This design was run with modified .lib files in place of the original ASAP7 PDK's. Gate delays, capacitances and power were changed (see the excerpt below), so these are not the results of the original ASAP7. The PDK's .lef, .gds and wire RC files are unchanged.

### src/rtl/fetch_stage_if.sv
// rtl/fetch_stage_if.sv - bus bundle between fetch_stage, instruction memory and controller
// Signals:
//   imem_addr/imem_req      fetch stage -> memory, fetch address and request
//   imem_rdata/imem_valid   memory -> fetch stage, instruction word and completion
//   pccontrol/flush/target/boffset/stall  controller -> fetch stage, next-PC steering
//   instr/instr_valid/pc_out/halted       fetch stage -> controller
// Modports: master = fetch stage view, slave = memory/controller view.
interface fetch_stage_if #(
  parameter int unsigned PC_WIDTH = 8
);
  logic [PC_WIDTH-1:0] imem_addr;
  logic                imem_req;
  logic [7:0]          imem_rdata;
  logic                imem_valid;
  logic [2:0]          pccontrol;
  logic                flush;
  logic [PC_WIDTH-1:0] target;
  logic [7:0]          boffset;
  logic                stall;
  logic [7:0]          instr;
  logic                instr_valid;
  logic [PC_WIDTH-1:0] pc_out;
  logic                halted;

  modport master (
    output imem_addr, imem_req, instr, instr_valid, pc_out, halted,
    input  imem_rdata, imem_valid, pccontrol, flush, target, boffset, stall
  );

  modport slave (
    input  imem_addr, imem_req, instr, instr_valid, pc_out, halted,
    output imem_rdata, imem_valid, pccontrol, flush, target, boffset, stall
  );
endinterface

### src/rtl/fetch_stage.sv
// rtl/fetch_stage.sv - instruction fetch stage with one outstanding imem transaction
// Ports:
//   clk      sole clock, rising edge
//   reset_n  asynchronous active-low reset
//   bus      fetch_stage_if.master (imem handshake, controller steering, instruction out)
// Optional feature: define FETCH_STAGE_PC_RAS_EN to build a RAS_DEPTH-entry
// return-address stack used by pccontrol 011 (call) and 100 (return).
module fetch_stage #(
  parameter int unsigned         PC_WIDTH  = 8,
  parameter logic [PC_WIDTH-1:0] RESET_PC  = '0,
  parameter logic [7:0]          NOP_INSTR = 8'h00,
  parameter int unsigned         RAS_DEPTH = 4
) (
  input logic           clk,
  input logic           reset_n,
  fetch_stage_if.master bus
);

  typedef enum logic [1:0] {
    S_REQ  = 2'd0,
    S_HOLD = 2'd1,
    S_HALT = 2'd2
  } state_t;

  localparam logic [PC_WIDTH-1:0] PC_ONE = PC_WIDTH'(1);

  state_t              r_state, w_state_nxt;
  logic [PC_WIDTH-1:0] r_fetch_pc, w_fetch_pc_nxt;
  logic [PC_WIDTH-1:0] r_pc_out, w_pc_out_nxt;
  logic [PC_WIDTH-1:0] r_redirect_pc, w_redirect_nxt;
  logic [7:0]          r_instr, w_instr_nxt;
  logic                r_instr_valid, w_valid_nxt;
  logic                r_kill, w_kill_nxt;
  logic                r_imem_req;
  logic                r_halted;

  logic [PC_WIDTH-1:0] w_boff_ext;
  logic [PC_WIDTH-1:0] w_next_pc;
  logic                w_halt_sel;
  logic                w_accept;
  logic                w_consume;

  // imem_req is already low in the first cycle after reset, so the accept
  // gate also filters any stray response left over from before reset.
  assign w_accept   = (r_state == S_REQ) && r_imem_req && bus.imem_valid;
  assign w_consume  = (r_state == S_HOLD) && !bus.flush && !bus.stall;
  assign w_boff_ext = PC_WIDTH'($signed(bus.boffset));

`ifdef FETCH_STAGE_PC_RAS_EN
  localparam int unsigned RAS_CW = $clog2(RAS_DEPTH + 1);

  // Entry 0 is the top of stack; a push shifts everything down so the
  // oldest entry falls off the bottom when the stack is full.
  logic [PC_WIDTH-1:0] r_ras [RAS_DEPTH];
  logic [RAS_CW-1:0]   r_ras_cnt;
  logic                w_push;
  logic                w_pop;
`else
  logic w_unused_ras;
  assign w_unused_ras = (RAS_DEPTH != 0);
`endif

  always_comb begin
    w_next_pc  = r_pc_out + PC_ONE;
    w_halt_sel = 1'b0;
`ifdef FETCH_STAGE_PC_RAS_EN
    w_push     = 1'b0;
    w_pop      = 1'b0;
`endif
    case (bus.pccontrol)
      3'b001: w_next_pc = r_pc_out + w_boff_ext;
      3'b010: w_next_pc = bus.target;
`ifdef FETCH_STAGE_PC_RAS_EN
      3'b011: begin
        w_next_pc = bus.target;
        w_push    = 1'b1;
      end
      3'b100: begin
        if (r_ras_cnt != '0) begin
          w_next_pc = r_ras[0];
          w_pop     = 1'b1;
        end else begin
          w_next_pc = bus.target;
        end
      end
`else
      3'b011: w_next_pc = bus.target;
`endif
      3'b111: w_halt_sel = 1'b1;
      default: ;
    endcase
  end

  always_comb begin
    w_state_nxt    = r_state;
    w_fetch_pc_nxt = r_fetch_pc;
    w_pc_out_nxt   = r_pc_out;
    w_redirect_nxt = r_redirect_pc;
    w_instr_nxt    = r_instr;
    w_valid_nxt    = r_instr_valid;
    w_kill_nxt     = r_kill;
    case (r_state)
      S_REQ: begin
        if (bus.flush) begin
          if (w_accept) begin
            // Response and flush coincide: drop the word and redirect now.
            w_fetch_pc_nxt = bus.target;
            w_kill_nxt     = 1'b0;
          end else begin
            // Address must stay put until the outstanding response returns.
            w_redirect_nxt = bus.target;
            w_kill_nxt     = 1'b1;
          end
        end else if (w_accept) begin
          if (r_kill) begin
            w_fetch_pc_nxt = r_redirect_pc;
            w_kill_nxt     = 1'b0;
          end else begin
            w_instr_nxt  = bus.imem_rdata;
            w_valid_nxt  = 1'b1;
            w_pc_out_nxt = r_fetch_pc;
            w_state_nxt  = S_HOLD;
          end
        end
      end
      S_HOLD: begin
        if (bus.flush) begin
          w_valid_nxt    = 1'b0;
          w_instr_nxt    = NOP_INSTR;
          w_fetch_pc_nxt = bus.target;
          w_state_nxt    = S_REQ;
        end else if (!bus.stall) begin
          w_valid_nxt = 1'b0;
          w_instr_nxt = NOP_INSTR;
          if (w_halt_sel) begin
            w_state_nxt = S_HALT;
          end else begin
            w_fetch_pc_nxt = w_next_pc;
            w_state_nxt    = S_REQ;
          end
        end
      end
      S_HALT: begin
        w_valid_nxt = 1'b0;
        w_instr_nxt = NOP_INSTR;
      end
      default: w_state_nxt = S_REQ;
    endcase
  end

  always_ff @(posedge clk or negedge reset_n) begin
    if (!reset_n) begin
      r_state       <= S_REQ;
      r_fetch_pc    <= RESET_PC;
      r_pc_out      <= '0;
      r_redirect_pc <= '0;
      r_instr       <= NOP_INSTR;
      r_instr_valid <= 1'b0;
      r_kill        <= 1'b0;
      r_imem_req    <= 1'b0;
      r_halted      <= 1'b0;
    end else begin
      r_state       <= w_state_nxt;
      r_fetch_pc    <= w_fetch_pc_nxt;
      r_pc_out      <= w_pc_out_nxt;
      r_redirect_pc <= w_redirect_nxt;
      r_instr       <= w_instr_nxt;
      r_instr_valid <= w_valid_nxt;
      r_kill        <= w_kill_nxt;
      r_imem_req    <= (w_state_nxt == S_REQ);
      r_halted      <= (w_state_nxt == S_HALT);
    end
  end

`ifdef FETCH_STAGE_PC_RAS_EN
  always_ff @(posedge clk or negedge reset_n) begin
    if (!reset_n) begin
      r_ras_cnt <= '0;
      for (int i = 0; i < RAS_DEPTH; i++) begin
        r_ras[i] <= '0;
      end
    end else if (w_consume && w_push) begin
      for (int i = RAS_DEPTH - 1; i > 0; i--) begin
        r_ras[i] <= r_ras[i-1];
      end
      r_ras[0] <= r_pc_out + PC_ONE;
      if (r_ras_cnt != RAS_CW'(RAS_DEPTH)) begin
        r_ras_cnt <= r_ras_cnt + RAS_CW'(1);
      end
    end else if (w_consume && w_pop) begin
      for (int i = 0; i < RAS_DEPTH - 1; i++) begin
        r_ras[i] <= r_ras[i+1];
      end
      r_ras[RAS_DEPTH-1] <= '0;
      r_ras_cnt          <= r_ras_cnt - RAS_CW'(1);
    end
  end
`endif

  assign bus.imem_addr   = r_fetch_pc;
  assign bus.imem_req    = r_imem_req;
  assign bus.instr       = r_instr;
  assign bus.instr_valid = r_instr_valid;
  assign bus.pc_out      = r_pc_out;
  assign bus.halted      = r_halted;

endmodule

### src/flat_wrapper.sv
// flat-port wrapper written by rule: the top's interface ports become plain ports
module fetch_stage_flat 
#(
  parameter int unsigned         PC_WIDTH  = 8,
  parameter logic [PC_WIDTH-1:0] RESET_PC  = '0,
  parameter logic [7:0]          NOP_INSTR = 8'h00,
  parameter int unsigned         RAS_DEPTH = 4
)
  (clk, reset_n, bus_imem_addr, bus_imem_req, bus_instr, bus_instr_valid, bus_pc_out, bus_halted, bus_imem_rdata, bus_imem_valid, bus_pccontrol, bus_flush, bus_target, bus_boffset, bus_stall);
  fetch_stage_if #(.PC_WIDTH(PC_WIDTH)) bus_i ();
  input logic clk;
  input logic reset_n;
  output wire logic [$bits(bus_i.imem_addr)-1:0] bus_imem_addr;
  output wire logic [$bits(bus_i.imem_req)-1:0] bus_imem_req;
  output wire logic [$bits(bus_i.instr)-1:0] bus_instr;
  output wire logic [$bits(bus_i.instr_valid)-1:0] bus_instr_valid;
  output wire logic [$bits(bus_i.pc_out)-1:0] bus_pc_out;
  output wire logic [$bits(bus_i.halted)-1:0] bus_halted;
  input wire logic [$bits(bus_i.imem_rdata)-1:0] bus_imem_rdata;
  input wire logic [$bits(bus_i.imem_valid)-1:0] bus_imem_valid;
  input wire logic [$bits(bus_i.pccontrol)-1:0] bus_pccontrol;
  input wire logic [$bits(bus_i.flush)-1:0] bus_flush;
  input wire logic [$bits(bus_i.target)-1:0] bus_target;
  input wire logic [$bits(bus_i.boffset)-1:0] bus_boffset;
  input wire logic [$bits(bus_i.stall)-1:0] bus_stall;
  assign bus_imem_addr = bus_i.imem_addr;
  assign bus_imem_req = bus_i.imem_req;
  assign bus_instr = bus_i.instr;
  assign bus_instr_valid = bus_i.instr_valid;
  assign bus_pc_out = bus_i.pc_out;
  assign bus_halted = bus_i.halted;
  assign bus_i.imem_rdata = bus_imem_rdata;
  assign bus_i.imem_valid = bus_imem_valid;
  assign bus_i.pccontrol = bus_pccontrol;
  assign bus_i.flush = bus_flush;
  assign bus_i.target = bus_target;
  assign bus_i.boffset = bus_boffset;
  assign bus_i.stall = bus_stall;
  fetch_stage #(.PC_WIDTH(PC_WIDTH), .RESET_PC(RESET_PC), .NOP_INSTR(NOP_INSTR), .RAS_DEPTH(RAS_DEPTH)) u_core (.clk(clk), .reset_n(reset_n), .bus(bus_i));
endmodule
### config.mk
export PLATFORM = asap7
export DESIGN_NAME = fetch_stage_flat
export DESIGN_NICKNAME = d
export VERILOG_FILES = /design/src/rtl/fetch_stage_if.sv /design/src/rtl/fetch_stage.sv /design/src/flat_wrapper.sv
export SDC_FILE = /design/constraint.sdc
export NUM_CORES = 1
export LEC_CHECK = 0
export ABC_AREA = 1
export BUFFER_PORTS_ARGS = -buffer_cell BUFx2_ASAP7_75t_R
export CAP_MARGIN = 15
export CORE_MARGIN = 1
export CORE_UTILIZATION = 57
export CORNER = WC
export DETAILED_ROUTE_END_ITERATION = 6
export PLACE_DENSITY = 0.9
export SLEW_MARGIN = 20
export SYNTH_ARGS = -nofsm -noshare
export SYNTH_HDL_FRONTEND = slang
export SYNTH_SLANG_ARGS = --single-unit
export TNS_END_PERCENT = 5
export WC_NLDM_LIB_FILES = /design/modified/asap7sc7p5t_AO_RVT_SS_nldm_211120.lib /design/modified/asap7sc7p5t_INVBUF_RVT_SS_nldm_220122.lib /design/modified/asap7sc7p5t_OA_RVT_SS_nldm_211120.lib /design/modified/asap7sc7p5t_SIMPLE_RVT_SS_nldm_211120.lib /design/modified/asap7sc7p5t_SEQ_RVT_SS_nldm_220123.lib
### constraint.sdc
# times in ps, capacitances in fF
create_clock -name clk -period 540 [get_ports clk]
set_input_delay 54 -clock clk [delete_from_list [all_inputs] [get_ports clk]]
set_output_delay 54 -clock clk [all_outputs]
set_load 0.5 [all_outputs]
### asap7_excerpts/config.mk
# From asap7/config.mk (excerpt)
# A value set with ?= is a default, which the design's own settings replace.
export DONT_USE_CELLS          = *x1p*_ASAP7* *xp*_ASAP7*
export DONT_USE_CELLS          += SDF* ICG*
export IO_PLACER_H             ?= M4
export IO_PLACER_V             ?= M5
export MIN_ROUTING_LAYER       ?= M2
export MIN_CLK_ROUTING_LAYER   ?= M4
export MAX_ROUTING_LAYER       ?= M7
### asap7_excerpts/tech.lef
# From asap7/lef/asap7_tech_1x_201209.lef (excerpt)
LAYER M2
  TYPE ROUTING ;
  DIRECTION HORIZONTAL ;
  WIDTH 0.018 ;
  PITCH 0.045 0.036 ;
END M2
LAYER M3
  TYPE ROUTING ;
  DIRECTION VERTICAL ;
  PITCH 0.036 ;
  WIDTH 0.018 ;
END M3
LAYER M4
  TYPE ROUTING ;
  DIRECTION HORIZONTAL ;
  PITCH 0.048 ;
  WIDTH 0.024 ;
END M4
LAYER M5
  TYPE ROUTING ;
  DIRECTION VERTICAL ;
  PITCH 0.048 ;
  WIDTH 0.024 ;
END M5
LAYER M6
  TYPE ROUTING ;
  DIRECTION HORIZONTAL ;
  PITCH 0.064 ;
  WIDTH 0.032 ;
END M6
LAYER M7
  TYPE ROUTING ;
  DIRECTION VERTICAL ;
  PITCH 0.064 ;
  WIDTH 0.032 ;
  TYPE ROUTING ;
  DIRECTION VERTICAL ;
END M7
# From asap7/lef/asap7sc7p5t_28_R_1x_220121a.lef (excerpt)
SITE asap7sc7p5t
  CLASS CORE ;
  SIZE 0.054 BY 0.270 ;
END asap7sc7p5t
### asap7_excerpts/setRC.tcl
# From asap7/setRC.tcl (excerpt)
# kohm/um and fF/um, for estimates until the routed wires are extracted.
set_layer_rc -layer M2 -resistance 4.62311E-02 -capacitance 1.84542E-01
set_layer_rc -layer M3 -resistance 3.63251E-02 -capacitance 1.53955E-01
set_layer_rc -layer M4 -resistance 2.03083E-02 -capacitance 1.89434E-01
set_layer_rc -layer M5 -resistance 1.93005E-02 -capacitance 1.71593E-01
set_layer_rc -layer M6 -resistance 1.18619E-02 -capacitance 1.76146E-01
set_layer_rc -layer M7 -resistance 1.25311E-02 -capacitance 1.47030E-01
set_wire_rc -signal -resistance 3.23151E-02 -capacitance 1.73323E-01
set_wire_rc -clock -resistance 5.13971E-02 -capacitance 1.44549E-01
### asap7_excerpts/modified/cells.lib
/* modified .lib: these are not the original PDK's values */
/* Excerpt of the modified library that the flow read. Cells: for some kinds of gate, the type with
   the most instances after synthesis (run 1). Some cells of the worst setup path after layout (run
   1) are included. Delay tables are given for some arcs of that path, cut to the rows and columns
   near its slews and loads. Where several tables fit an arc's edges, the slowest sets its delay;
   tables that set no delay on this path are left out. The other tables are samples, cut to their
   first index points. Units and nominal conditions, the same in each file, are given once.
   Everything else is left out. */
/* /design/modified/asap7sc7p5t_AO_RVT_SS_nldm_211120.lib (modified) */
library (asap7sc7p5t_AO_RVT_SS_nldm_211120) {
  delay_model : table_lookup;
  capacitive_load_unit (1,ff);
  leakage_power_unit : "1pW";
  time_unit : "1ps";
  voltage_unit : "1V";
  input_threshold_pct_fall : 50;
  input_threshold_pct_rise : 50;
  nom_voltage : 0.63;
  output_threshold_pct_fall : 50;
  output_threshold_pct_rise : 50;
  slew_lower_threshold_pct_fall : 10;
  slew_lower_threshold_pct_rise : 10;
  slew_upper_threshold_pct_fall : 90;
  slew_upper_threshold_pct_rise : 90;
  lu_table_template (delay_template_7x7_x1) {
    variable_1 : input_net_transition;
    variable_2 : total_output_net_capacitance;
  }
  cell (AO21x1_ASAP7_75t_R) {
    area : 0.08748;
    leakage_power () {
      value : 3893.19;
    }
    pin (Y) {
      direction : output;
      function : "(A1 * A2) + (B)";
      timing () {
        related_pin : "B";
        timing_sense : positive_unate;
        timing_type : combinational;
        when : "(!A1 * A2)";
        cell_rise (delay_template_7x7_x1) {
          index_1 ("10, 20, 40");
          index_2 ("5.76, 11.52");
          values ( \
            "60.8853, 102.162", \
            "64.8555, 106.158", \
            "71.3618, 112.685" \
          );
        }
      }
    }
    pin (A1) {
      direction : input;
      capacitance : 0.380734;
    }
    pin (A2) {
      direction : input;
      capacitance : 0.390906;
    }
    pin (B) {
      direction : input;
      capacitance : 0.391564;
    }
  }
}
/* /design/modified/asap7sc7p5t_INVBUF_RVT_SS_nldm_220122.lib (modified) */
library (asap7sc7p5t_INVBUF_RVT_SS_nldm_211120) {
  lu_table_template (delay_template_7x7_x1) {
    variable_1 : input_net_transition;
    variable_2 : total_output_net_capacitance;
  }
  cell (BUFx2_ASAP7_75t_R) {
    area : 0.0729;
    leakage_power () {
      value : 2413.95;
    }
    pin (Y) {
      direction : output;
      function : "A";
      timing () {
        related_pin : "A";
        timing_sense : positive_unate;
        timing_type : combinational;
        cell_rise (delay_template_7x7_x1) {
          index_1 ("5, 10");
          index_2 ("1.44, 2.88");
          values ( \
            "21.9664, 26.7343", \
            "23.6738, 28.463" \
          );
        }
      }
    }
    pin (A) {
      direction : input;
      capacitance : 0.501435;
    }
  }
  cell (INVx1_ASAP7_75t_R) {
    area : 0.04374;
    leakage_power () {
      value : 1053.67;
    }
    pin (Y) {
      direction : output;
      function : "!A";
    }
    pin (A) {
      direction : input;
      capacitance : 0.491951;
    }
  }
  cell (INVx3_ASAP7_75t_R) {
    area : 0.0729;
    pin (Y) {
      direction : output;
      function : "!A";
      timing () {
        related_pin : "A";
        timing_sense : negative_unate;
        timing_type : combinational;
        cell_fall (delay_template_7x7_x1) {
          index_1 ("80, 160");
          index_2 ("1.44, 2.88, 5.76");
          values ( \
            "20.5922, 27.0799, 37.0941", \
            "27.6539, 36.6995, 50.726" \
          );
        }
      }
    }
    pin (A) {
      direction : input;
      capacitance : 1.39584;
    }
  }
}
/* /design/modified/asap7sc7p5t_OA_RVT_SS_nldm_211120.lib (modified) */
library (asap7sc7p5t_OA_RVT_SS_nldm_211120) {
  lu_table_template (delay_template_7x7_x1) {
    variable_1 : input_net_transition;
    variable_2 : total_output_net_capacitance;
  }
  cell (OAI21x1_ASAP7_75t_R) {
    area : 0.11664;
    leakage_power () {
      value : 2634.71;
    }
    pin (Y) {
      direction : output;
      function : "(!A1 * !A2) + (!B)";
      timing () {
        related_pin : "A1";
        timing_sense : negative_unate;
        timing_type : combinational;
        cell_rise (delay_template_7x7_x1) {
          index_1 ("5, 10, 20");
          index_2 ("0.72, 1.44, 2.88");
          values ( \
            "11.7874, 15.4349, 22.6177", \
            "12.8879, 16.518, 23.7525", \
            "15.2478, 18.887, 26.1348" \
          );
        }
      }
    }
    pin (A1) {
      direction : input;
      capacitance : 0.935698;
    }
    pin (A2) {
      direction : input;
      capacitance : 0.795674;
    }
    pin (B) {
      direction : input;
      capacitance : 1.06248;
    }
  }
}
/* /design/modified/asap7sc7p5t_SIMPLE_RVT_SS_nldm_211120.lib (modified) */
library (asap7sc7p5t_SIMPLE_RVT_SS_nldm_211120) {
  lu_table_template (delay_template_7x7_x1) {
    variable_1 : input_net_transition;
    variable_2 : total_output_net_capacitance;
  }
  power_lut_template (power_template_7x7_x1) {
    variable_1 : input_transition_time;
    variable_2 : total_output_net_capacitance;
  }
  cell (AND3x1_ASAP7_75t_R) {
    area : 0.08748;
    leakage_power () {
      value : 3332.24;
    }
    pin (Y) {
      direction : output;
      function : "(A * B * C)";
      timing () {
        related_pin : "A";
        timing_sense : positive_unate;
        timing_type : combinational;
        cell_rise (delay_template_7x7_x1) {
          index_1 ("5, 10, 20");
          index_2 ("0.72, 1.44, 2.88");
          values ( \
            "37.2174, 43.9878, 55.7335", \
            "38.6223, 45.3528, 57.132", \
            "41.8425, 48.5928, 60.3637" \
          );
        }
      }
    }
    pin (A) {
      direction : input;
      capacitance : 0.389554;
    }
    pin (B) {
      direction : input;
      capacitance : 0.362904;
    }
    pin (C) {
      direction : input;
      capacitance : 0.362344;
    }
  }
  cell (FAx1_ASAP7_75t_R) {
    area : 0.20412;
    leakage_power () {
      value : 5115.84;
    }
    pin (CON) {
      direction : output;
      function : "(!A * !B) + (!A * !CI) + (!B * !CI)";
      timing () {
        related_pin : "A";
        timing_sense : negative_unate;
        timing_type : combinational;
        cell_rise (delay_template_7x7_x1) {
          index_1 ("5, 10");
          index_2 ("0.72, 1.44, 2.88");
          values ( \
            "30.1851, 39.8416, 58.9923", \
            "31.9483, 41.6343, 60.831" \
          );
        }
      }
    }
    pin (SN) {
      direction : output;
      function : "(A * B * !CI) + (A * !B * CI) + (!A * B * CI) + (!A * !B * !CI)";
    }
    pin (A) {
      direction : input;
      capacitance : 1.46284;
    }
    pin (B) {
      direction : input;
      capacitance : 1.6006;
    }
    pin (CI) {
      direction : input;
      capacitance : 1.21461;
    }
  }
  cell (NAND2x1_ASAP7_75t_R) {
    area : 0.08748;
    leakage_power () {
      value : 2202.98;
    }
    pin (Y) {
      direction : output;
      function : "(!A) + (!B)";
      internal_power () {
        related_pin : "B";
        rise_power (power_template_7x7_x1) {
          index_1 ("5, 10");
          index_2 ("0.72, 1.44");
          values ( \
            "0.199736, 0.205983", \
            "0.191533, 0.199355" \
          );
        }
      }
    }
    pin (A) {
      direction : input;
      capacitance : 0.628931;
    }
    pin (B) {
      direction : input;
      capacitance : 0.628622;
    }
  }
  cell (NAND2x2_ASAP7_75t_R) {
    area : 0.1458;
    pin (Y) {
      direction : output;
      function : "(!A) + (!B)";
      timing () {
        related_pin : "B";
        timing_sense : negative_unate;
        timing_type : combinational;
        cell_rise (delay_template_7x7_x1) {
          index_1 ("20, 40");
          index_2 ("1.44, 2.88");
          values ( \
            "12.7486, 16.1971", \
            "16.7535, 21.2958" \
          );
        }
      }
    }
    pin (A) {
      direction : input;
      capacitance : 1.21803;
    }
    pin (B) {
      direction : input;
      capacitance : 1.29945;
    }
  }
  cell (NOR2x1_ASAP7_75t_R) {
    area : 0.08748;
    leakage_power () {
      value : 2826.79;
    }
    pin (Y) {
      direction : output;
      function : "(!A * !B)";
      timing () {
        related_pin : "A";
        timing_sense : negative_unate;
        timing_type : combinational;
        cell_rise (delay_template_7x7_x1) {
          index_1 ("5, 10, 20");
          index_2 ("0.72, 1.44, 2.88");
          values ( \
            "11.9924, 15.9915, 23.9024", \
            "13.396, 17.4248, 25.3682", \
            "15.8259, 19.8847, 27.8765" \
          );
        }
      }
      internal_power () {
        related_pin : "B";
        rise_power (power_template_7x7_x1) {
          index_1 ("5, 10");
          index_2 ("0.72, 1.44, 2.88");
          values ( \
            "0.25606, 0.259787, 0.261833", \
            "0.249195, 0.253665, 0.257404" \
          );
        }
      }
    }
    pin (A) {
      direction : input;
      capacitance : 0.770968;
    }
    pin (B) {
      direction : input;
      capacitance : 0.783636;
    }
  }
  cell (OR2x2_ASAP7_75t_R) {
    area : 0.08748;
    leakage_power () {
      value : 2324.83;
    }
    pin (Y) {
      direction : output;
      function : "(A) + (B)";
    }
    pin (A) {
      direction : input;
      capacitance : 0.402079;
    }
    pin (B) {
      direction : input;
      capacitance : 0.413798;
    }
  }
  cell (OR3x1_ASAP7_75t_R) {
    area : 0.08748;
    pin (Y) {
      direction : output;
      function : "(A) + (B) + (C)";
      timing () {
        related_pin : "A";
        timing_sense : positive_unate;
        timing_type : combinational;
        cell_fall (delay_template_7x7_x1) {
          index_1 ("20, 40, 80");
          index_2 ("0.72, 1.44");
          values ( \
            "39.3363, 44.364", \
            "44.3811, 49.3776", \
            "52.9504, 58.3682" \
          );
        }
      }
    }
    pin (A) {
      direction : input;
      capacitance : 0.466802;
    }
    pin (B) {
      direction : input;
      capacitance : 0.434268;
    }
    pin (C) {
      direction : input;
      capacitance : 0.43471;
    }
  }
  cell (TIEHIx1_ASAP7_75t_R) {
    area : 0.04374;
    leakage_power () {
      value : 2.50531;
    }
    pin (H) {
      direction : output;
      function : "1";
    }
  }
  cell (XOR2x2_ASAP7_75t_R) {
    area : 0.16038;
    leakage_power () {
      value : 8130.08;
    }
    pin (Y) {
      direction : output;
      function : "(A * !B) + (!A * B)";
      timing () {
        related_pin : "A";
        timing_sense : positive_unate;
        timing_type : combinational;
        when : "!B";
        cell_rise (delay_template_7x7_x1) {
          index_1 ("5, 10");
          index_2 ("1.44, 2.88, 5.76");
          values ( \
            "22.6776, 26.8692, 34.0913", \
            "23.6776, 27.8602, 35.0772" \
          );
        }
      }
    }
    pin (A) {
      direction : input;
      capacitance : 0.728639;
    }
    pin (B) {
      direction : input;
      capacitance : 0.774994;
    }
  }
}
/* /design/modified/asap7sc7p5t_SEQ_RVT_SS_nldm_220123.lib (modified) */
library (asap7sc7p5t_SEQ_RVT_SS_nldm_220123) {
  lu_table_template (delay_template_7x7) {
    variable_1 : input_net_transition;
    variable_2 : total_output_net_capacitance;
  }
  power_lut_template (passive_power_template_7x1) {
    variable_1 : input_transition_time;
  }
  cell (DFFASRHQNx1_ASAP7_75t_R) {
    area : 0.37908;
    leakage_power () {
      value : 6326.94;
    }
    pin (QN) {
      direction : output;
      function : "IQN";
      timing () {
        related_pin : "CLK";
        timing_sense : non_unate;
        timing_type : rising_edge;
        cell_fall (delay_template_7x7) {
          index_1 ("40, 80");
          index_2 ("2.88, 5.76");
          values ( \
            "111.693, 131.403", \
            "122.304, 142.034" \
          );
        }
      }
    }
    pin (CLK) {
      direction : input;
      capacitance : 0.447001;
      internal_power () {
        when : "(!D * !RESETN * !SETN * !QN)";
        rise_power (passive_power_template_7x1) {
          index_1 ("5, 10");
          values ( \
            "0.258967, 0.257049" \
          );
        }
      }
    }
    pin (D) {
      direction : input;
      capacitance : 0.543645;
    }
    pin (RESETN) {
      direction : input;
      capacitance : 0.725146;
    }
    pin (SETN) {
      direction : input;
      capacitance : 1.0572;
    }
    ff (IQN,IQNN) {
      clear : "!SETN";
      clocked_on : "CLK";
      next_state : "!D";
      preset : "!RESETN";
    }
  }
}
The following results are with the modified .lib, not the original.
# Use of the excerpt's cells after synthesis (run 1)

Cells by type:

| cell                          | count | area of all instances (µm²) |
|---|---|---|
| INVx1                         | 56    | 2.449 |
| NAND2x1                       | 48    | 4.199 |
| DFFASRHQNx1                   | 37    | 14.026 |
| NOR2x1                        | 29    | 2.537 |
| BUFx2                         | 26    | 1.895 |
| AO21x1                        | 21    | 1.837 |
| XOR2x2                        | 13    | 2.085 |
| OAI21x1                       | 10    | 1.166 |
| AND3x1                        | 2     | 0.175 |
| OR2x2                         | 2     | 0.175 |
| OR3x1                         | 2     | 0.175 |
| INVx3                         | 2     | 0.146 |
| FAx1                          | 1     | 0.204 |
| NAND2x2                       | 1     | 0.146 |
| TIEHIx1                       | 1     | 0.044 |
| types not in the excerpt (14) | 63    | 8.238 |
| all cells                     | 314   | 39.497 |

# Slew, load and delay along the final worst setup path (run 1)

Extracted parasitics: loads include the wires, and delays are computed at the effective capacitance, not at the whole load.

Path kind: reg-to-reg
Clock arrival at the launching flip-flop: 71.8 ps

Arcs:

| cell        | arc     | transitions | wire delay to the input (ps) | input transition (ps) | fanout | output load (fF) | arc delay (ps) | arrival at the output (ps) |
|---|---|---|---|---|---|---|---|---|
| DFFASRHQNx1 | CLK->QN | rise->fall  | 0.0                          | 49.6                  | 4      | 3.24             | 116.5          | 188.4 |
| NAND2x1     | A->Y    | fall->rise  | 0.2                          | 61.7                  | 3      | 1.54             | 28.4           | 217.0 |
| AO21x1      | B->Y    | rise->rise  | 0.2                          | 31.2                  | 7      | 7.25             | 78.5           | 295.7 |
| INVx3       | A->Y    | rise->fall  | 1.3                          | 126.7                 | 2      | 0.74             | 20.8           | 317.8 |
| AO21x1      | B->Y    | fall->fall  | 0.0                          | 25.0                  | 1      | 0.44             | 38.4           | 356.2 |
| OR2x2       | B->Y    | fall->fall  | 0.0                          | 13.9                  | 16     | 13.11            | 62.2           | 418.4 |
| OR3x1       | A->Y    | fall->fall  | 1.1                          | 72.4                  | 1      | 1.34             | 55.9           | 475.4 |
| NAND2x2     | B->Y    | fall->rise  | 0.1                          | 24.1                  | 1      | 0.65             | 11.5           | 487.0 |

Arrival: 487.1 ps
Required time: 588.8 ps
Path slack: 101.7 ps

The following results are with the modified .lib, not the original.
==> PnR_summary.wiki, run 1 <==
{| class="wikitable"
! Metric !! Value
|-
| Run status || finished clean
|-
| Maximum Capacitance Violations || 0
|-
| Max-slew violation count || 0
|-
| Maximum resistive drop on vdd || 2.05 mV
|-
| Sum of net half-perimeters after detailed placement || 545 um
|-
| Final min period || 438 ps
|-
| Sinks on the clock net || 37
|-
| Count of state elements after synthesis || 37
|-
| Post-Syn Instances || 314
|-
| Cell Area, Synth || 39.5 um^2
|-
| Fillers || 368
|-
| Count of instances resized after the clock tree is built || 0
|-
| Most frequent cell on the critical path || AO21x1_ASAP7_75t_R
|-
| Relative contribution of sequential cells to total power || 0.393
|-
| Cell accounting for the most synthesized area || DFFASRHQNx1_ASAP7_75t_R
|-
| Number of unique standard cell types used by synthesis || 29
|-
| Clock tree from TritonCTS || built
|-
| TritonCTS buffer count || 5
|-
| Relative contribution of the clock network to total power || 0.089
|-
| Vias in the first global route || 2,592
|-
| Endpoints failing setup || 0
|-
| Synthesized area divided by synthesized cell count || 0.126 um^2
|-
| Post-route core utilization || 0.696
|-
| Arrival time worst endpoint || 487 ps
|-
| Port Buffers || 58
|-
| Floorplan die width || 10.3 um
|-
| Number of top-level pins || 59
|-
| Via count normalized by instance count || 5.97
|-
| Type of the most critical hold path || primary input to flip-flop
|-
| First-pass GRT wire length || 1.14 mm
|-
| Worst EP required || 589 ps
|-
| Global Route Usage Sum || 0.0815
|-
| Total Neg Setup Slack || 0 ps
|-
| Clock tree buffer depth || 2
|-
| Unrepaired setup endpoints after global routing || false
|-
| Clk_skew || 7.36 ps
|-
| List of cells traversed by the critical path || NAND2x1 -> AO21x1 -> INVx3 -> AO21x1 -> OR2x2 -> OR3x1 -> NAND2x2
|-
| Number of nets with antenna violations after detailed routing || 0
|-
| Standard-cell row count || 30
|-
| Compound-gate portion of the synthesized area || 0.196
|-
| Main area contributors after synthesis || DFFASRHQNx1_ASAP7_75t_R (36%), NAND2x1_ASAP7_75t_R (11%), NOR2x1_ASAP7_75t_R (6.4%)
|-
| Detailed-route wire length per cell || 1.49 um
|-
| Psw || 136 uW
|-
| Most common library cells after synthesis || INVx1_ASAP7_75t_R (56), NAND2x1_ASAP7_75t_R (48), DFFASRHQNx1_ASAP7_75t_R (37)
|-
| Worst setup EP type || flip-flop
|-
| Final routed wirelength across all metal layers || 687 um
|-
| Most common cell in the synthesized netlist || INVx1_ASAP7_75t_R
|-
| Switching part of the total power || 0.348
|-
| Pin slew with the least headroom to its limit || 127 ps
|-
| Critical-path cell with the highest stage delay || DFFASRHQNx1_ASAP7_75t_R
|-
| Core region area || 66.9 um^2
|-
| Adder and majority gate portion of the synthesized area || 0.00517
|-
| WP buf/inv || 1
|-
| Combinational family with the most area after synthesis || simple AND/OR/NAND/NOR gates
|-
| Antenna diodes || 0
|-
| WL M3 || 330 um
|-
| Internal power of the cells || 254 uW
|-
| Sequential share of the synthesized area || 0.355
|-
| Later-pin clock latency in the skew report || 73 ps
|-
| Largest delay contributor family on the critical path || simple AND/OR/NAND/NOR gates
|-
| Relative slew margins || 0.604
|-
| Final Hold Vio Count || 0
|-
| Top-area cell type share of the netlist area || 0.355
|-
| DIE HEIGHT || 10.3 um
|-
| Largest fanout on the critical path || 16
|-
| Total congestion overflow || 0
|-
| Layout net count || 434
|-
| # H-tree levels || 2
|-
| Detailed Route Iter0 Violations || 63
|-
| Async set or reset register ratio after synthesis || 1.00
|-
| Amount of wire on M4 after detailed routing || 64 um
|-
| Synthesized-area fraction occupied by and/or/nand/nor cells || 0.252
|-
| Delay contributed by the slowest stage of the critical path || 117 ps
|-
| Routability congestion estimate from global placement || 0.535
|-
| Initial standard-cell utilization of the core || 0.590
|-
| Most used flip-flop cell after synthesis || DFFASRHQNx1_ASAP7_75t_R
|-
| CTS clk-pin slew, worst paths || 54 ps
|-
| Xor/xnor cell area share of the yosys netlist || 0.0528
|-
| M2 Routed Length || 245 um
|-
| Pin count of the biggest net entering global routing || 38
|-
| Combinational fraction of design power || 0.517
|-
| Maximum frequency from static timing analysis || 2280 MHz
|-
| Number of detailed-route iterations in the first pass || 3
|-
| Layout overhead on the synthesized area || 17.9%
|-
| Pwr/cell area || 8390 mW/mm^2
|-
| Post-route DRC || 0
|-
| Category of the worst setup path launch point || flip-flop
|-
| Classification of the worst setup path || flip-flop to flip-flop
|-
| Die footprint || 107 um^2
|-
| Via count || 2,759
|-
| Part of the cycle the worst path needs || 0.812
|-
| Static leakage || 716 nW
|-
| Clock root buffer || BUFx2_ASAP7_75t_R
|-
| Fraction of layout instances using a drive strength above 1 || 0.299
|-
| Ys Warns || 1
|}
[cell families (layout without fill, tap and decap cells)]
group | Yosys count | count (layout)
AND/OR/NAND/NOR | 100 | 100
adder cells (fa/ha/maj) | 1 | 1
AO/OA/AOI/OAI | 70 | 70
flip-flops | 37 | 37
XOR/XNOR | 13 | 13
buffers and inverters | 92 | 144
other | 1 | 37
[power groups by stage]
stage	clock network [mW]	logic, mW	registers [mW]
2_1_floorplan	0	0.189	0.154
3_3_place_gp	0	0.196	0.156
3_5_place_dp	0	0.199	0.157
4_1_cts	0.0354	0.201	0.154
5_1_grt	0.0378	0.214	0.156
6_report	0.0349	0.202	0.154
[timing repair]
action,CTS,global route
endpoints found under the hold margin,7,9
hold buffers,7,6
setup buffers,0,0
[sequential cells by signal, indices dropped and copies added, names as in the netlist]
register / cells
u_core.r_kill: 1
u_core.bus.pc_out: 8
u_core.bus.instr: 8
u_core.bus.instr_valid: 1
u_core.r_redirect_pc: 8
u_core.r_state: 1
u_core.bus.imem_req: 1
u_core.bus.halted: 1
u_core.bus.imem_addr: 8
[path summary, 6_finish.rpt]
| path | slack [ps] | from | cells past startpoint | endpoint |
|---|---|---|---|---|
| worst max-delay path | 102 | u_core.r_state[0] | 7 | u_core.bus.imem_addr[1] |
| worst min-delay path | 7 | bus_imem_rdata[2] | 2 | u_core.bus.instr[2] |
| worst max register to register | 102 | u_core.r_state[0] | 7 | u_core.bus.imem_addr[1] |
| worst min register to register | 70 | u_core.r_redirect_pc[1] | 1 | u_core.r_redirect_pc[1] |
| max in group asynchronous | 465 | reset_n | 4 | u_core.bus.instr[5] |
| min in group asynchronous | 9 | reset_n | 3 | u_core.bus.pc_out[7] |
[layer usage]
layer | vias to the layer above | global-route usage | share of wire
M7 | - | 0 | 0
M6 | 0 | 0 | 0
M5 | 0 | 0.0389 | 0.067
M4 | 46 | 0.0266 | 0.093
M3 | 169 | 0.158 | 0.48
M2 | 1450 | 0.176 | 0.36
M1 | 1094 | - | -
[layout make-up]
class,instances,area (um^2),share of cell area
tie cells,37,1.62,0.0347
clock buffers,5,0.365,0.00782
repair buffers,74,5.69,0.122
multi-input cells,184,20.0,0.429
inverters,62,2.89,0.0620
clock inverters,3,0.248,0.00532
flip-flops and latches,37,14.0,0.301
well taps,60,1.75,0.0376
[stage by stage]
stage / std cells / setup slack [ps] / area, um^2 / power, mW / hold WS, ps
final: 462 / 102 / 46.6 / 0.391 / 7.25
after CTS: 454 / 103 / 45.7 / 0.391 / 3.69
after detailed placement: 439 / 111 / 44.6 / 0.356 / 72.3
after global routing: 462 / 87.9 / 46.6 / 0.408 / 1.76
after floorplan: 350 / 139 / 41.1 / 0.342 / 26.9
after global placement: 439 / 118 / 44.6 / 0.352 / 70.5
[cell usage in the layout (no fill, tap or decap), types with 4 or more instances in the layout]
master and instances:
AO21x1_ASAP7_75t_R 21, AO22x1_ASAP7_75t_R 9, AOI21x1_ASAP7_75t_R 8, BUFx2_ASAP7_75t_R 77, DFFASRHQNx1_ASAP7_75t_R 37, INVx1_ASAP7_75t_R 56
INVx3_ASAP7_75t_R 4, NAND2x1_ASAP7_75t_R 48, NAND3x1_ASAP7_75t_R 14, NOR2x1_ASAP7_75t_R 29, OA211x2_ASAP7_75t_R 6, OA21x2_ASAP7_75t_R 9
OAI21x1_ASAP7_75t_R 10, OAI22x1_ASAP7_75t_R 5, TIEHIx1_ASAP7_75t_R 37, XOR2x2_ASAP7_75t_R 13
(Power assumes the default switching activity.)
==> run 2, diff against run 1 <==
--- a/config.mk
+++ b/config.mk
@@ -5,14 +5,14 @@
 export SDC_FILE = /design/constraint.sdc
 export NUM_CORES = 1
 export LEC_CHECK = 0
-export ABC_AREA = 1
+export ABC_AREA = 0
 export BUFFER_PORTS_ARGS = -buffer_cell BUFx2_ASAP7_75t_R
 export CAP_MARGIN = 15
 export CORE_MARGIN = 1
-export CORE_UTILIZATION = 57
+export CORE_UTILIZATION = 50
 export CORNER = WC
 export DETAILED_ROUTE_END_ITERATION = 6
-export PLACE_DENSITY = 0.9
+export PLACE_DENSITY = 0.85
 export SLEW_MARGIN = 20
 export SYNTH_ARGS = -nofsm -noshare
 export SYNTH_HDL_FRONTEND = slang
==> constraint.sdc (replaced) <==
# times in ps, capacitances in fF
create_clock -name clk -period 380 [get_ports clk]
set_input_delay 38 -clock clk [delete_from_list [all_inputs] [get_ports clk]]
set_output_delay 38 -clock clk [all_outputs]
set_load 0.5 [all_outputs]
The following results are with the modified .lib, not the original.
==> PnR_summary.wiki, run 2 <==
{| class="wikitable"
! Metric !! Value
|-
| Run status || finished, violations left
|-
| Violations in the final reports || hold timing, setup timing
|-
| Critical-path cell with the highest stage delay || DFFASRHQNx1_ASAP7_75t_R
|-
| Pin count of the biggest net entering global routing || 38 (unchanged)
|-
| Cell accounting for the most synthesized area || DFFASRHQNx1_ASAP7_75t_R
|-
| Final routed wirelength across all metal layers || 765 um (+11%)
|-
| Routability congestion estimate from global placement || 0.545 (+1.9%)
|-
| Clock root buffer || BUFx2_ASAP7_75t_R
|-
| Number of nets with antenna violations after detailed routing || 0 (unchanged)
|-
| Amount of wire on M4 after detailed routing || 79 um (+23%)
|-
| Maximum resistive drop on vdd || 2.95 mV (+44%)
|-
| Non-Filler Instances || 464 (+0.43%)
|-
| Worst setup EP type || flip-flop
|-
| Most frequent cells in the layout || BUFx2_ASAP7_75t_R (111), INVx1_ASAP7_75t_R (38), DFFASRHQNx1_ASAP7_75t_R (37), TIEHIx1_ASAP7_75t_R (37), NAND2x1_ASAP7_75t_R (28)
|-
| Via count normalized by instance count || 6.37 (+6.6%)
|-
| Worst slack at placement || -126 ps (-237 ps)
|-
| Worst r2r path cells || 9 (+2)
|-
| Clock tree from TritonCTS || built
|-
| Combinational fraction of design power || 0.523 (+0.006)
|-
| Sequential share of the synthesized area || 0.389 (+0.0336)
|-
| Layout net count || 434 (unchanged)
|-
| # H-tree levels || 2 (unchanged)
|-
| Classification of the worst setup path || flip-flop to flip-flop
|-
| Most common library cells after synthesis || DFFASRHQNx1_ASAP7_75t_R (37), INVx1_ASAP7_75t_R (37), NAND2x1_ASAP7_75t_R (28)
|-
| Switching part of the total power || 0.313 (-0.0350)
|-
| List of cells traversed by the critical path || INVx2 -> NAND2x1 -> FAx1 -> AND2x2 -> MAJx2 -> AO32x1 -> AND5x1 -> OR4x1 -> AOI22x1
|-
| Async set or reset register ratio after synthesis || 1.00 (unchanged)
|-
| Synthesized area divided by synthesized cell count || 0.134 um^2 (+6.3%)
|-
| Post-route DRC || 0 (unchanged)
|-
| Count of state elements after synthesis || 37 (unchanged)
|-
| Number of unique standard cell types used by synthesis || 36 (+24%)
|-
| Arrival time worst endpoint || 509 ps (+22 ps)
|-
| Pin slew with the least headroom to its limit || 228 ps (+101 ps)
|-
| RR Startpoint || u_core.bus.pc_out[0]
|-
| Most common cell after layout, fill and taps aside || BUFx2_ASAP7_75t_R
|-
| Placed Cells incl. Taps || 434 (-1.1%)
|-
| Via count || 2,955 (+7.1%)
|-
| Unrepaired setup endpoints after global routing || true
|-
| Core region area || 70.5 um^2 (+5.4%)
|-
| Endpoints failing setup || 6 (+6)
|-
| Overall power consumption || 515 uW (+32%)
|-
| Category of the worst setup path launch point || flip-flop
|-
| Standard-cell row count || 31 (+3.3%)
|-
| Critical register-to-register path endpoint || u_core.bus.imem_addr[6]
|-
| Floorplan die width || 10.5 um (+1.7%)
|-
| First-pass GRT wire length || 1.26 mm (+11%)
|-
| Layout overhead on the synthesized area || 29.7%
|-
| DIE HEIGHT || 10.5 um (+1.7%)
|-
| Post-Syn Instances || 270 (-14%)
|-
| Antenna diodes || 0 (unchanged)
|-
| Endpoint of the most critical setup path || u_core.bus.imem_addr[6]
|-
| Final Hold Vio Count || 3 (+3)
|-
| Later-pin clock latency in the skew report || 72 ps (about the same)
|-
| Die footprint || 110 um^2 (+3.3%)
|-
| Hold slack || -1.09 ps (-8.33 ps)
|-
| Maximum Capacitance Violations || 0 (unchanged)
|-
| Delay contributed by the slowest stage of the critical path || 97 ps (-20 ps)
|-
| Setup slack of the worst register-to-register path || -89 ps (-191 ps)
|-
| CTS clk-pin slew, worst paths || 53 ps (about the same)
|-
| Max-slew violation count || 0 (unchanged)
|-
| Most used flip-flop cell after synthesis || DFFASRHQNx1_ASAP7_75t_R
|-
| Number of top-level pins || 59 (unchanged)
|-
| Global Route Usage Sum || 0.0872 (+0.00566)
|-
| Largest fanout on the critical path || 4 (-12)
|-
| Port Buffers || 58 (unchanged)
|-
| Design Area, Final || 46.8 um^2 (+0.50%)
|-
| Number of detailed-route iterations in the first pass || 2 (-1)
|-
| Origin of the worst setup path || u_core.bus.pc_out[0]
|-
| Ys Warns || 1 (unchanged)
|-
| Maximum frequency from static timing analysis || 2130 MHz (-6.5%)
|-
| Sum of net half-perimeters after detailed placement || 593 um (+8.7%)
|-
| Main area contributors after synthesis || DFFASRHQNx1_ASAP7_75t_R (39%), NAND2x1_ASAP7_75t_R (6.8%), OA21x2_ASAP7_75t_R (6.8%)
|-
| Area of placed instances || 44.4 um^2 (-0.46%)
|-
| M2 Routed Length || 266 um (+8.6%)
|-
| WL M3 || 373 um (+13%)
|-
| Relative slew margins || 0.288 (-0.316)
|-
| Relative contribution of sequential cells to total power || 0.382 (-0.011)
|-
| Final min period || 469 ps (+30.5 ps)
|-
| Clock tree buffer depth || 2 (unchanged)
|-
| Psw || 161 uW (+18%)
|-
| Total Neg Setup Slack || -320 ps (-320 ps)
|-
| Vias in the first global route || 2,819 (+8.8%)
|-
| Total congestion overflow || 0 (unchanged)
|-
| Cell Area, Synth || 36.1 um^2 (-8.6%)
|-
| Clk_skew || 7.58 ps (+0.223 ps)
|-
| Sinks on the clock net || 37 (unchanged)
|-
| TritonCTS buffer count || 5 (unchanged)
|-
| Detailed-route wire length per cell || 1.65 um (+11%)
|-
| Type of the most critical hold path || primary input to asynchronous set/reset pin
|-
| Top-area cell type share of the netlist area || 0.389 (+0.0336)
|-
| Fraction of layout instances using a drive strength above 1 || 0.455 (+0.157)
|-
| Internal power of the cells || 353 uW (+39%)
|-
| Post-route core utilization || 0.664 (-0.0321)
|-
| Initial standard-cell utilization of the core || 0.512 (-0.0784)
|-
| Detailed Route Iter0 Violations || 60 (-4.8%)
|-
| Worst EP required || 420 ps (-169 ps)
|-
| Part of the cycle the worst path needs || 1.23 (+0.422)
|-
| Static leakage || 724 nW (+1.0%)
|-
| Relative contribution of the clock network to total power || 0.095 (+0.006)
|-
| Pwr/cell area || 11,000 mW/mm^2 (+31%)
|-
| Setup ws final || -88.9 ps (-191 ps)
|}
-- run 2: area by class of cell --
type	instances	area, um^2
fill	376	23.7
multi-input combinational	168	18.6
sequential	37	14.0
timing repair buffer	111	8.31
inverter	41	1.87
tap	62	1.81
tie	37	1.62
clock buffer	5	0.365
clock inverter	3	0.248
-- run 2: how the worst min path moves through the flow --
| stage | start | slack [ps] | cells past startpoint | endpoint |
|---|---|---|---|---|
| global route | bus_target[7] | 1 | 3 | u_core.r_redirect_pc[7] |
| global placement | bus_target[5] | 70 | 2 | u_core.r_redirect_pc[5] |
| detailed placement | bus_target[3] | 70 | 2 | u_core.r_redirect_pc[3] |
| finish | reset_n | -1 | 1 | u_core.bus.instr[1] |
| floorplan | reset_n | 11 | 0 | u_core.bus.halted |
| CTS | bus_stall | 4 | 2 | u_core.r_state[0] |
-- run 2: routing by layer --
layer  share of wire  up-vias  global-route usage
M7                 0        -                   0
M6                 0        0                   0
M5             0.058        0              0.0363
M4              0.10       51              0.0220
M3              0.49      206               0.177
M2              0.35     1575               0.190
M1                 -     1123                   -
-- run 2: timing repair --
item                                    4_1_cts  5_1_grt
resized for setup                             2        1
gates cloned                                  0        0
hold endpoints to repair                     16        4
pin swaps                                     4        1
setup buffers                                 1        1
endpoints found under the setup margin       10       15
hold buffers                                 16        4
-- run 2: power groups by stage --
| stage | clock (mW) | sequential [mW] | combinational [mW] |
|---|---|---|---|
| after global placement | 0 | 0.200 | 0.257 |
| after CTS | 0.0494 | 0.197 | 0.267 |
| after global routing | 0.0532 | 0.200 | 0.284 |
| after floorplan | 0 | 0.196 | 0.188 |
| final | 0.0489 | 0.197 | 0.269 |
| after detailed placement | 0 | 0.200 | 0.260 |
-- run 2: cell families (layout without fill, tap and decap cells) --
logic type,Yosys count,count (layout),share of synthesized area
flip-flops,37,37,0.389
AND/OR/NAND/NOR,74,74,0.189
buffers and inverters,64,160,0.100
other,1,37,0.00121
XOR/XNOR,11,11,0.0501
AO/OA/AOI/OAI,78,78,0.251
adder cells (fa/ha/maj),5,5,0.0202
-- run 2: critical path, delay by kind of cell (launching register included) --
kind                       cells  cell delay (ps)
buffers and inverters          1               18
DFF                            1               97
adders and majority gates      2               84
AOI/OAI and AO/OA              2               76
and+or+nand+nor                4              162
==> run 3, diff against run 2 <==
--- a/config.mk
+++ b/config.mk
@@ -13,6 +13,8 @@
 export CORNER = WC
 export DETAILED_ROUTE_END_ITERATION = 6
 export PLACE_DENSITY = 0.85
+export REMOVE_ABC_BUFFERS = 1
+export SKIP_CTS_REPAIR_TIMING = 1
 export SLEW_MARGIN = 20
 export SYNTH_ARGS = -nofsm -noshare
 export SYNTH_HDL_FRONTEND = slang
The following results are with the modified .lib, not the original.
==> PnR_summary.wiki, run 3 (synthesis gave the netlist of run 2 again) <==
{| class="wikitable"
! Metric !! Value
|-
| Routability congestion estimate from global placement || 0.585 (+7.4%)
|-
| Part of the cycle the worst path needs || 1.25 (+0.0128)
|-
| Total congestion overflow || 0 (unchanged)
|-
| Via count || 2,874 (-2.7%)
|-
| Fillers || 386 (+2.7%)
|-
| Core region area || 70.5 um^2 (unchanged)
|-
| Detailed Route Iter0 Violations || 46 (-23%)
|-
| Maximum resistive drop on vdd || 2.82 mV (-4.4%)
|-
| Post-route DRC || 0 (unchanged)
|-
| Setup ws final || -93.7 ps (-4.87 ps)
|-
| Via count normalized by instance count || 6.22 (-2.3%)
|-
| Delay contributed by the slowest stage of the critical path || 98 ps (about the same)
|-
| Overall power consumption || 518 uW (+0.62%)
|-
| Most common cell after layout, fill and taps aside || BUFx2_ASAP7_75t_R
|-
| Clock tree from TritonCTS || built
|-
| Port Buffers || 58 (unchanged)
|-
| Area of placed instances || 44.4 um^2 (about the same)
|-
| Final min period || 474 ps (+4.87 ps)
|-
| Antenna diodes || 0 (unchanged)
|-
| Multi-input combinational cell area || 18.5 um^2 (-0.55%)
|-
| Maximum Capacitance Violations || 0 (unchanged)
|-
| Post-route core utilization || 0.660 (-0.00351)
|-
| Max-slew violation count || 0 (unchanged)
|-
| Arrival time worst endpoint || 514 ps (+5 ps)
|-
| Clock tree buffer depth || 2 (unchanged)
|-
| Layout overhead on the synthesized area || 29.0%
|-
| TritonCTS buffer count || 5 (unchanged)
|-
| Category of the worst setup path launch point || flip-flop
|-
| Unrepaired setup endpoints after global routing || true
|-
| Classification of the worst setup path || flip-flop to flip-flop
|-
| Most frequent cells in the layout || BUFx2_ASAP7_75t_R (111), INVx1_ASAP7_75t_R (37), DFFASRHQNx1_ASAP7_75t_R (37), TIEHIx1_ASAP7_75t_R (37), NAND2x1_ASAP7_75t_R (27)
|-
| Worst r2r path cells || 9 (unchanged)
|-
| Initial standard-cell utilization of the core || 0.512 (unchanged)
|-
| Design Area, Final || 46.6 um^2 (-0.53%)
|-
| Global Route Usage Sum || 0.0849 (-0.00222)
|-
| Register area || 14.0 um^2 (unchanged)
|-
| Detailed-route wire length per cell || 1.66 um (+0.70%)
|-
| Static leakage || 722 nW (-0.23%)
|-
| Maximum frequency from static timing analysis || 2110 MHz (-1.0%)
|-
| RR Startpoint || u_core.bus.pc_out[0]
|-
| Type of the most critical hold path || primary input to asynchronous set/reset pin
|-
| Die footprint || 110 um^2 (unchanged)
|-
| Floorplan die width || 10.5 um (unchanged)
|-
| Pin slew with the least headroom to its limit || 235 ps (+6.74 ps)
|-
| Largest fanout on the critical path || 4 (unchanged)
|-
| Relative slew margins || 0.267 (-0.0211)
|-
| Number of top-level pins || 59 (unchanged)
|-
| Layout net count || 432 (-0.46%)
|-
| Endpoints failing setup || 6 (unchanged)
|-
| Pin count of the biggest net entering global routing || 38 (unchanged)
|-
| Later-pin clock latency in the skew report || 72 ps (about the same)
|-
| CTS clk-pin slew, worst paths || 53 ps (about the same)
|-
| Hold slack || 0.407 ps (+1.49 ps)
|-
| Origin of the worst setup path || u_core.bus.pc_out[0]
|-
| DIE HEIGHT || 10.5 um (unchanged)
|-
| Setup slack of the worst register-to-register path || -94 ps (-5 ps)
|-
| # H-tree levels || 2 (unchanged)
|-
| List of cells traversed by the critical path || INVx2 -> NAND2x2 -> FAx1 -> AND2x2 -> MAJx2 -> AO32x1 -> AND5x1 -> OR4x1 -> AOI22x1
|-
| Number of nets with antenna violations after detailed routing || 0 (unchanged)
|-
| Clk_skew || 6.93 ps (-0.650 ps)
|-
| Final Hold Vio Count || 0 (-3)
|-
| Final routed wirelength across all metal layers || 767 um (+0.26%)
|-
| Critical register-to-register path endpoint || u_core.bus.imem_addr[6]
|-
| Worst EP required || 420 ps (about the same)
|-
| Largest delay contributor family on the critical path || simple AND/OR/NAND/NOR gates
|-
| Violations in the final reports || setup timing
|-
| WP buf/inv || 1 (unchanged)
|-
| Worst setup EP type || flip-flop
|-
| Critical-path cell with the highest stage delay || DFFASRHQNx1_ASAP7_75t_R
|-
| Vias in the first global route || 2,667 (-5.4%)
|-
| Sum of net half-perimeters after detailed placement || 603 um (+1.7%)
|-
| Number of detailed-route iterations in the first pass || 4 (+2)
|-
| Run status || finished, violations left
|-
| Fraction of layout instances using a drive strength above 1 || 0.458 (+0.00228)
|-
| First-pass GRT wire length || 1.22 mm (-3.8%)
|-
| Sinks on the clock net || 37 (unchanged)
|-
| Standard-cell row count || 31 (unchanged)
|-
| Pwr/cell area || 11,100 mW/mm^2 (+1.2%)
|-
| Clock root buffer || BUFx2_ASAP7_75t_R
|}
==> run 3: power by group <==
group	leakage (nW)	switching [mW]	internal, mW
combinational	563	0.107	0.162
sequential	145	0.0222	0.174
clock	13.2	0.0321	0.0203
==> run 3: cell type report <==
cell class / count / area share
tap: 62 / 0.0388
clock buffer: 6 / 0.0103
multi-input combinational: 168 / 0.397
sequential: 37 / 0.301
tie: 37 / 0.0348
timing repair buffer: 109 / 0.174
clock inverter: 2 / 0.00407
inverter: 41 / 0.0401
==> run 3: worst max path at each step <==
stage	slack, ps	depth (start not counted)	to
CTS	-98	9	u_core.bus.imem_addr[6]
global route	-111	9	u_core.bus.imem_addr[6]
detailed placement	-125	11	u_core.bus.imem_addr[6]
global placement	-116	11	u_core.bus.imem_addr[6]
floorplan	-96	9	u_core.bus.imem_addr[6]
finish	-94	9	u_core.bus.imem_addr[6]
==> run 3: per-layer routing <==
layer | global-route usage | up-vias | routed length, um
M7 | 0 | - | 0
M2 | 0.184 | 1514 | 254
M1 | - | 1119 | -
M4 | 0.0198 | 54 | 76
M5 | 0.0363 | 0 | 42
M3 | 0.175 | 187 | 394
M6 | 0 | 0 | 0
==> run 3: metrics by stage <==
| stage | cells | worst slack [ps] | TNS (ps) |
|---|---|---|---|
| after floorplan | 283 | -95.9 | -548 |
| after global placement | 435 | -116 | -353 |
| after CTS | 443 | -98.3 | -341 |
| after global routing | 462 | -111 | -447 |
| after detailed placement | 435 | -125 | -391 |
| final | 462 | -93.7 | -351 |
==> run 3: worst reg2reg max path: cells and delay by family, from the launching register on <==
family                     cells  stage delay [ps]
AOI/OAI and AO/OA              2               80
adders and majority gates      2               82
buffers and inverters          1               20
DFF                            1               98
and+or+nand+nor                4              163
